### src/rtl/mem_arb_pkg.sv
`default_nettype none
// mem_arb_pkg: state encoding and port indices shared by the memory port arbiter.
// Revision: 1.0
package mem_arb_pkg;

    typedef enum logic [2:0] {
        ST_IDLE    = 3'd0,
        ST_ADDR    = 3'd1,
        ST_WDATA   = 3'd2,
        ST_ACCESS  = 3'd3,
        ST_CAPTURE = 3'd4,
        ST_RELEASE = 3'd5
    } arb_state_t;

    localparam int PORT_CPU = 0;
    localparam int PORT_DMA = 1;

endpackage
`default_nettype wire

### src/rtl/mem_port_arbiter_rr_arb2.sv
`default_nettype none
// rr_arb2: combinational two-way arbiter, fixed CPU priority or round-robin.
// Revision: 1.0
module rr_arb2
    import mem_arb_pkg::*;
#(
    parameter int CPU_PRIO = 1
) (
    input  logic [1:0] req_i,
    input  logic       rr_last_i,
    output logic [1:0] gnt_o
);

    always_comb begin
        gnt_o = 2'b00;
        if (req_i[PORT_CPU] && req_i[PORT_DMA]) begin
            // On a tie the CPU wins outright, or whenever the DMA port went last.
            if ((CPU_PRIO != 0) || rr_last_i) begin
                gnt_o[PORT_CPU] = 1'b1;
            end else begin
                gnt_o[PORT_DMA] = 1'b1;
            end
        end else if (req_i[PORT_CPU]) begin
            gnt_o[PORT_CPU] = 1'b1;
        end else if (req_i[PORT_DMA]) begin
            gnt_o[PORT_DMA] = 1'b1;
        end
    end

endmodule
`default_nettype wire

### src/rtl/mem_port_arbiter.sv
`default_nettype none
// mem_port_arbiter: shares the MAR/MDR memory port between the CPU FSM and the DMA engine.
// Revision: 1.0
module mem_port_arbiter
    import mem_arb_pkg::*;
#(
    parameter int ADDR_W   = 16,
    parameter int DATA_W   = 16,
    parameter int TIMEOUT  = 255,
    parameter int CPU_PRIO = 1
) (
    input  logic              clk,
    input  logic              rst,
    input  logic [1:0]        req,
    input  logic [1:0]        we,
    input  logic [ADDR_W-1:0] addr0,
    input  logic [ADDR_W-1:0] addr1,
    input  logic [DATA_W-1:0] wdata0,
    input  logic [DATA_W-1:0] wdata1,
    output logic [1:0]        gnt,
    output logic [1:0]        done,
    output logic [1:0]        err,
    output logic [DATA_W-1:0] rdata,
    input  logic [DATA_W-1:0] bus_in,
    output logic [DATA_W-1:0] bus_out,
    output logic              bus_oe,
    output logic              LD_MAR,
    output logic              LD_MDR,
    output logic              MIO_EN,
    output logic              R_W,
    output logic              GateMDR,
    input  logic              R
);

    localparam int CNT_W = 16;

    arb_state_t        state_q, state_d;
    logic [1:0]        gnt_q, gnt_d;
    logic              we_q, we_d;
    logic [ADDR_W-1:0] addr_q, addr_d;
    logic [DATA_W-1:0] wdata_q, wdata_d;
    logic [DATA_W-1:0] rdata_q, rdata_d;
    logic              rr_last_q, rr_last_d;
    logic              wdone_q, wdone_d;
    logic [CNT_W-1:0]  cnt_q, cnt_d;
    logic [1:0]        win_gnt;
    logic              sel_dma;

    rr_arb2 #(
        .CPU_PRIO (CPU_PRIO)
    ) u_rr_arb2 (
        .req_i     (req),
        .rr_last_i (rr_last_q),
        .gnt_o     (win_gnt)
    );

    assign sel_dma = win_gnt[PORT_DMA];
    assign gnt     = gnt_q;

    always_ff @(posedge clk) begin
        if (rst) begin
            state_q   <= ST_IDLE;
            gnt_q     <= 2'b00;
            we_q      <= 1'b0;
            addr_q    <= '0;
            wdata_q   <= '0;
            rdata_q   <= '0;
            rr_last_q <= 1'b1;
            wdone_q   <= 1'b0;
            cnt_q     <= '0;
        end else begin
            state_q   <= state_d;
            gnt_q     <= gnt_d;
            we_q      <= we_d;
            addr_q    <= addr_d;
            wdata_q   <= wdata_d;
            rdata_q   <= rdata_d;
            rr_last_q <= rr_last_d;
            wdone_q   <= wdone_d;
            cnt_q     <= cnt_d;
        end
    end

    always_comb begin
        state_d   = state_q;
        gnt_d     = gnt_q;
        we_d      = we_q;
        addr_d    = addr_q;
        wdata_d   = wdata_q;
        rdata_d   = rdata_q;
        rr_last_d = rr_last_q;
        wdone_d   = 1'b0;
        cnt_d     = '0;
        bus_out   = '0;
        bus_oe    = 1'b0;
        LD_MAR    = 1'b0;
        LD_MDR    = 1'b0;
        MIO_EN    = 1'b0;
        R_W       = 1'b0;
        GateMDR   = 1'b0;
        done      = 2'b00;
        err       = 2'b00;
        rdata     = rdata_q;

        unique case (state_q)
            ST_IDLE: begin
                if (|req) begin
                    gnt_d     = win_gnt;
                    we_d      = sel_dma ? we[PORT_DMA] : we[PORT_CPU];
                    addr_d    = sel_dma ? addr1 : addr0;
                    wdata_d   = sel_dma ? wdata1 : wdata0;
                    rr_last_d = sel_dma;
                    state_d   = ST_ADDR;
                end
            end
            ST_ADDR: begin
                bus_out = DATA_W'(addr_q);
                bus_oe  = 1'b1;
                LD_MAR  = 1'b1;
                state_d = we_q ? ST_WDATA : ST_ACCESS;
            end
            ST_WDATA: begin
                bus_out = wdata_q;
                bus_oe  = 1'b1;
                LD_MDR  = 1'b1;
                state_d = ST_ACCESS;
            end
            ST_ACCESS: begin
                MIO_EN = 1'b1;
                R_W    = we_q;
                LD_MDR = ~we_q;
                cnt_d  = cnt_q + 1'b1;
                if (R) begin
                    wdone_d = we_q;
                    state_d = we_q ? ST_RELEASE : ST_CAPTURE;
                end else if ((TIMEOUT != 0) && (cnt_q == CNT_W'(TIMEOUT - 1))) begin
                    err     = gnt_q;
                    state_d = ST_RELEASE;
                end
            end
            ST_CAPTURE: begin
                // Bypass so the read value is already visible in the done cycle.
                GateMDR = 1'b1;
                rdata_d = bus_in;
                rdata   = bus_in;
                done    = gnt_q;
                state_d = ST_RELEASE;
            end
            ST_RELEASE: begin
                done    = wdone_q ? gnt_q : 2'b00;
                gnt_d   = 2'b00;
                state_d = ST_IDLE;
            end
            default: begin
                gnt_d   = 2'b00;
                state_d = ST_IDLE;
            end
        endcase
    end

endmodule
`default_nettype wire

### config.mk
export PLATFORM = ihp-sg13g2
export DESIGN_NAME = mem_port_arbiter
export DESIGN_NICKNAME = d
export VERILOG_FILES = /design/src/rtl/mem_arb_pkg.sv /design/src/rtl/mem_port_arbiter_rr_arb2.sv /design/src/rtl/mem_port_arbiter.sv
export SDC_FILE = /design/constraint.sdc
export NUM_CORES = 1
export LEC_CHECK = 0
export BUFFER_PORTS_ARGS = -buffer_cell sg13g2_buf_2
export CORE_UTILIZATION = 30
export DETAILED_ROUTE_END_ITERATION = 8
export PLACE_DENSITY_LB_ADDON = 0.1
export SYNTH_ARGS = -nofsm -noshare
export SYNTH_HDL_FRONTEND = slang
export SYNTH_HIERARCHICAL = 1
export SYNTH_SLANG_ARGS = --single-unit
### constraint.sdc
create_clock -name clk -period 1.11 [get_ports clk]
set_clock_uncertainty 0.05 [all_clocks]
set_input_delay 0.111 -clock clk [delete_from_list [all_inputs] [get_ports clk]]
set_output_delay 0.111 -clock clk [all_outputs]
set_load 0.005 [all_outputs]
# Word-level counts from Yosys, hierarchy flattened
# Cells that the tools add are included.
totals:
  word_cells: 60
  input_bits: 87
  ff_bits: 71
  output_inout_bits: 44
classes:
  add_sub_neg: 1
  reduce_logical: 10
  mux: 29
  bitwise_logic: 4
  n_eq_ne: 8
ops:
  columns: ["operator", "n"]
  rows:
  - ["$mux W16", 3]
  - ["$pmux W16 S2", 1]
  - ["$add A16 B1 Y16 const B", 1]
  - ["$eq A16 B8 Y1 const B", 1]
  - ["$pmux W3 S5", 1]
  - ["$mux W1", 13]
  - ["$mux W2", 5]
  - ["$mux W3", 3]
  - ["$pmux W2 S2", 2]
  - ["$eq A3 B2 Y1 const B", 2]
  - ["$eq A3 B3 Y1 const B", 2]
  - ["$reduce_and A2 Y1", 3]
  - ["$reduce_or A2 Y1", 3]
  - ["$not A1 Y1", 4]
  - ["$reduce_or A4 Y1", 1]
  - ["$eq A3 B1 Y1 const B", 1]
  - ["$logic_not A3 Y1", 1]
  - ["$ne A3 B3 Y1 const B", 1]
  - ["$reduce_or A3 Y1", 1]
  - ["$ne A2 B2 Y1 const B", 1]
  - ["$pmux W1 S2", 1]
  - ["$logic_and A1 B1 Y1", 1]

# Logic depth before layout (Yosys ltp)
# Gate-level depths: netlist (run 1).
depth:
  depth_word: 5
  ltp_mapped: 7
  ltp_nobuf: 4

# Modules after synthesis
# Netlist (run 1), hierarchy kept.
by_module_without_submodules:
  columns: ["module", "n_inst", "cells_each", "seq_area_each_um2", "area_each_um2"]
  rows:
  - ["mem_port_arbiter", 1, 406, 3527.2, 7218.9]
  - ["rr_arb2", 1, 2, 0.0, 20.0]

# Worst setup path before layout (run 1)
# OpenSTA, ideal clock, no wires.
synth_timing:
  kind: "register to register"
  startpoint: "register cnt_q[5]"
  endpoint: "register state_q[2]"
  period_less_slack_ns: 0.984
  arrival_time_ns: 0.817
  path_buffers: 1
  path_stages_with_launch: 6
  required_ns: 0.943
  setup_ns: 0.117
  setup_slack_ns: 0.126
  cell_sequence: "dfrbpq_1 -> nand4_1 -> buf_4 -> or4_1 -> o21ai_1 -> and2_1"
synth_via:
  elab_chain_cells: 3
synth_lines:
  columns: ["element", "line", "source"]
  rows:
  - ["start: declaration", "mem_port_arbiter.sv:45", "logic [CNT_W-1:0] cnt_q, cnt_d;"]
  - ["start signal: assignment", "mem_port_arbiter.sv:80", "cnt_q <= cnt_d;"]
  - ["$eq A16 B8 Y1", "mem_port_arbiter.sv:136", "end else if ((TIMEOUT != 0) && (cnt_q == CNT_W'(TIMEOUT - 1))) begin"]
  - ["$ne A3 B3 Y1 (no source line)", null, null]
  - ["$reduce_and A2 Y1 (no source line)", null, null]
  - ["end signal: assignment", "mem_port_arbiter.sv:72", "state_q <= state_d;"]
  - ["end: declaration", "mem_port_arbiter.sv:37", "arb_state_t state_q, state_d;"]
# Every way passes these cells.
# A chain may end at the register's enable or synchronous reset.

# Final worst setup path (run 1)
layout_timing:
  startpoint: "register state_q[0]"
  endpoint: "output err[1]"
layout_via:
  elab_chain_cells: 2
layout_lines:
  columns: ["element", "line", "source"]
  rows:
  - ["$eq A3 B2 Y1", "mem_port_arbiter.sv:105", "unique case (state_q)"]
  - ["$mux W2", "mem_port_arbiter.sv:105", null]
  - ["end: declaration", "mem_port_arbiter.sv:22", "output logic [1:0] err,"]
# Every way passes these cells.

==> metrics.cfg, run 1 <==
[floorplan]
initial_utilization_pct=30.78
core_um2=23300
nWellTaps=0
row_count=40
die_area_um2=35950
io_pins=131
die_x_um=189.6
die_y_um=189.6

[worst_setup_path]
crit_cells=6
path_buf_inv=3
cp_slowest_stage_delay_ps=210
path_max_fanout=4
arrival_ps=1160
crit_path_start_kind=flop
crit_path_end_kind=output pin
worst_ep_required_time_ps=950
reg2regPathDepth=13
cp_common_cell=buf_8
crit_slowest_cell=dfrbpq_2
crit_type=reg -> out
crit_chain=buf_8 > buf_8 > nand3b_1 > nor2_2 > and3_1 > buf_2
cp_top_family=simple AND/OR/NAND/NOR gates

[placement]
portBuffers=130
place_congestion=0.5579
hpwl_um=12660

[yosys]
syn_area_um2=7171
netlist_instances=405
yosysWarnings=4
syn_area_per_cell_um2=17.70

[global_routing]
grt_pass1_vias=3869
antenna_found_initial=0
grt.overflow.total=0
grt_max_degree=17
grt_pass1_wl_um=25400
grt_usage_pct=6.252

[power_and_ir_drop]
power_density_nw_per_um2=750.9
p_leak_uw=0.8332
p_total_uw=8513
peakVddDrop_v=0.01332

[timing]
drv_slew=0
worst_pin_slew_ps=210.0
layout_min_cycle_time_ps=1326
fin_crit_sh_pct=119.4
setup_viol=47
fmax_mhz=754.4
rsz0062_at_grt=true
relSlewSlack_pct=91.63
hold_viol=0
worst_slack_ps=-215.6
drv_fanout=1
whs_ps=66.19

[layout]
fin_nets=804
layout_common_cells=buf_2 (143), tiehi (71), buf_1 (68), dfrbpq_1 (66), nor2_2 (58)
layout_commonest_cell=buf_2
area_growth_syn_to_layout_pct=58.12
antenna_cells=0
drive_gt1_share_pct=43.37
post-route-util_pct=48.67

[routing]
vias=3483
wl_um=16720
ant_nets=0
via_per_inst=4.811
drc=0
post_drt_wl_per_cell_um=23.10
first_pass_iters=4
drtIter0Drc=87

[job]
maxCapViolations=0

[min_path]
hold_depth=4
hp-class=in -> reg

[clock_tree]
clk_path_buf_depth=2
clk_pin_slew_ps=30
cts_tree=built
cts_made_buffers=17
clk_latency_ps=290
htreeDepth=4
root_buffer=buf_8
clkSinkCount=71

[status]
outcome=complete, but fails checks
violations=max-fanout violations, negative setup slack

-- per-layer routing --
metal | vias up | share of wire (%) | GRT usage, % | wire length, µm
Metal4 | 0 | 0.31 | 0 | 52
Metal3 | 20 | 43 | 9.892 | 7253
Metal1 | 1974 | - | - | -
Metal5 | - | 0 | 0 | 0
Metal2 | 1489 | 56 | 15.75 | 9415
-- path summary, 6_finish.rpt --
path	startpoint	to	slack, ps
min	wdata1[2]	wdata_q[2]	70
max	state_q[0]	err[1]	-220
max reg2reg	state_q[0]	state_q[0]	-160
min reg2reg	wdata_q[3]	wdata_q[3]	250
-- layout make-up --
cell class / count / area, µm²
Fill cell: 1384 / 11960
Multi-Input combinational cell: 278 / 3489
Sequential cell: 71 / 3487
Timing Repair Buffer: 252 / 2899
Clock buffer: 17 / 749.3
Tie cell: 71 / 515.3
Inverter: 26 / 148.8
Clock inverter: 9 / 48.99
-- stage by stage --
stage	setup WS (ps)	cell area (µm²)	TNS (ps)	cells
after floorplan	126.2	7679	0	475
after global placement	18.51	9027	0	633
after detailed placement	-30.30	9027	-67.19	633
after CTS	-220.4	10470	-5560	710
after global routing	-286.4	11340	-11000	724
final	-215.6	11340	-6122	724
-- state kept, by name, summed over array words and instances, names as in the netlist --
signal and cells:
wdone_q 1, state_q 3, we_q 1, wdata_q 16
cnt_q 16, addr_q 16, rdata_q 16, gnt 2
-- power by group --
group          internal (µW)  total [µW]  switching, µW
logic                    924        1580            655
clock network           2180        3090            910
registers               3750        3850           98.1
-- worst register-to-register path, delay by kind of cell (launching register included) --
family          cells  stage delay [ps]
buf+inv            11              710
flops               1              210
compound gates      1              110
simple gates        1               70
-- what timing repair did --
action                                  4_1_cts  5_1_grt
endpoints found under the setup margin       54       85
resized for setup                            33      132
pin swaps                                    25       58
setup buffers                                49       26
hold buffers                                  3        0
hold endpoints to repair                      3        0
Power figures use the tool's default switching activity.
==> run 2: changes to the inputs <==
--- a/config.mk
+++ b/config.mk
@@ -8,7 +8,7 @@
 export BUFFER_PORTS_ARGS = -buffer_cell sg13g2_buf_2
 export CORE_UTILIZATION = 30
 export DETAILED_ROUTE_END_ITERATION = 8
-export PLACE_DENSITY_LB_ADDON = 0.1
+export PLACE_DENSITY = 0.54
 export SYNTH_ARGS = -nofsm -noshare
 export SYNTH_HDL_FRONTEND = slang
 export SYNTH_HIERARCHICAL = 1
==> metrics.cfg, run 2 (synthesis gave the netlist of run 1 again) <==
[status]
outcome=complete, but fails checks
violations=max-fanout violations, negative setup slack

[routing]
metal3_length_um=7788  ; +7.4%
wl_metal4_um=222  ; +330%
wl_um=16670  ; -0.29%
via_per_inst=4.912  ; +2.1%
drc=0  ; unchanged
ant_nets=0  ; unchanged
vias=3522  ; +1.1%
first_pass_iters=4  ; unchanged
drtIter0Drc=75  ; -14%
post_drt_wl_per_cell_um=23.26  ; +0.69%
metal2_length_um=8657  ; -8.1%

[worst_setup_path]
path_max_fanout=5  ; +1
cp_slowest_stage_delay_ps=220  ; about the same
cp_common_cell=buf_2
worst_ep_required_time_ps=950  ; about the same
cp_top_family=buffers and inverters
crit_chain=buf_8 > nor3_2 > buf_2 > a22oi_1 > inv_1 > buf_2
crit_start=state_q[1]
crit_path_start_kind=flop
r2r-start=state_q[1]
path_buf_inv=4  ; +1
crit_type=reg -> out
crit_slowest_cell=dfrbpq_2
arrival_ps=1170  ; about the same
crit_path_end_kind=output pin

[layout]
register_area_um2=3485  ; about the same
antenna_cells=0  ; unchanged
area_growth_syn_to_layout_pct=56.17
fill_cells=1373  ; -0.79%
layout_common_cells=buf_2 (143), tiehi (71), dfrbpq_1 (67), buf_1 (57), nor2_2 (51)
layout_commonest_cell=buf_2
multi_input_area_um2=3389  ; -2.9%
drive_gt1_share_pct=41.98  ; -1.4 points
fin_nets=797  ; -0.87%

[power_and_ir_drop]
power_density_nw_per_um2=750.4  ; about the same
p_leak_uw=0.8423  ; +1.1%
peakVddDrop_v=0.02924  ; +120%

[global_routing]
grt_usage_pct=6.224  ; -0.027 points
metal4_usage_pct=0.2112  ; +0.21 points
grt_max_degree=17  ; unchanged
grt_pass1_vias=3935  ; +1.7%
grt_pass1_wl_um=25380  ; about the same
grtUsagemetal3_pct=10.70  ; +0.80 points
antenna_found_initial=0  ; unchanged
grt.overflow.total=0  ; unchanged
grt_most_used_layer=Metal2
gr-usage-metal2_pct=14.37  ; -1.4 points

[placement]
hpwl_um=12670  ; +0.14%
portBuffers=130  ; unchanged
dp_slack_ps=-4.258  ; +26.04 ps
place_congestion=0.5698  ; +2.1%

[timing]
drv_fanout=1  ; unchanged
whs_ps=57.13  ; -9.062 ps
layout_min_cycle_time_ps=1329  ; +3.214 ps
worst_slack_ps=-218.8  ; -3.214 ps
drv_slew=0  ; unchanged
relSlewSlack_pct=91.61  ; about the same
hold_viol=0  ; unchanged
fin_crit_sh_pct=119.7  ; +0.29 points
setup_viol=103  ; +120%
worst_pin_slew_ps=210.5  ; +0.4940 ps
rsz0062_at_grt=true
fmax_mhz=752.6  ; -0.24%

[floorplan]
initial_utilization_pct=30.78  ; unchanged
row_count=40  ; unchanged
die_area_um2=35950  ; unchanged
io_pins=131  ; unchanged
die_y_um=189.6  ; unchanged
die_x_um=189.6  ; unchanged
core_um2=23300  ; unchanged
nWellTaps=0  ; unchanged

[min_path]
hp-class=in -> reg
hp-start=addr0[2]

[clock_tree]
clk_path_buf_depth=2  ; unchanged
clk_pin_slew_ps=30  ; about the same
root_buffer=buf_8
cts_made_buffers=17  ; unchanged
cts_tree=built
clkSinkCount=71  ; unchanged
clk_latency_ps=290  ; about the same
htreeDepth=4  ; unchanged

[job]
maxCapViolations=0  ; unchanged

[run 2: report_power, final]
group | switching (µW) | internal, µW
Combinational | 620 | 874
Clock | 889 | 2180
Sequential | 94.0 | 3750
Total | 1600 | 6800
[run 2: path summary, 6_finish.rpt]
path,to,slack (ps),cells past startpoint
setup / recovery,bus_out[6],-220,6
hold reg to reg,addr_q[15],260,2
setup reg to reg,wdata_q[2],-90,9
hold / removal,addr_q[2],60,4
[run 2: through the flow]
| step | TNS (ps) | area, µm² | std cells | power [µW] | util [%] |
|---|---|---|---|---|---|
| floorplan | 0 | 7679 | 475 | 4513 | - |
| global placement | 0 | 8923 | 633 | 4813 | 38.30 |
| detailed placement | -6.854 | 8923 | 633 | 4834 | 38.30 |
| CTS | -6044 | 10260 | 695 | 8102 | 44.06 |
| global route | -18320 | 11200 | 717 | 8736 | 48.07 |
| finish | -9802 | 11200 | 717 | 8403 | 48.07 |
[run 2: worst register-to-register path, stage delays in order (launching register included)]
cell,delay [ps]
dfrbpq_2,220
buf_8,100
buf_2,70
nor3_2,120
nand2b_1,120
buf_2,110
buf_8,90
buf_16,80
nor2_2,60
nor3_2,40
[run 2: layer usage]
layer / up-vias / share of wire, %
Metal3: 38 / 47
Metal1: 1953 / -
Metal2: 1529 / 52
Metal4: 2 / 1.3
Metal5: - / 0.036
[run 2: layout make-up]
class / count / area share, %
sequential: 71 / 31.12
inverter: 26 / 1.393
clock inverter: 9 / 0.4375
timing repair buffer: 245 / 25.49
tie: 71 / 4.601
clock buffer: 17 / 6.691
multi-input combinational: 278 / 30.27
[run 2: repair_timing]
| item | 4_1_cts | 5_1_grt |
|---|---|---|
| setup buffers | 34 | 32 |
| endpoints found under the hold margin | 4 | 0 |
| setup endpoints to repair | 45 | 97 |
| hold buffers | 3 | 0 |
| gates resized for setup | 46 | 128 |
| pin swaps | 31 | 78 |
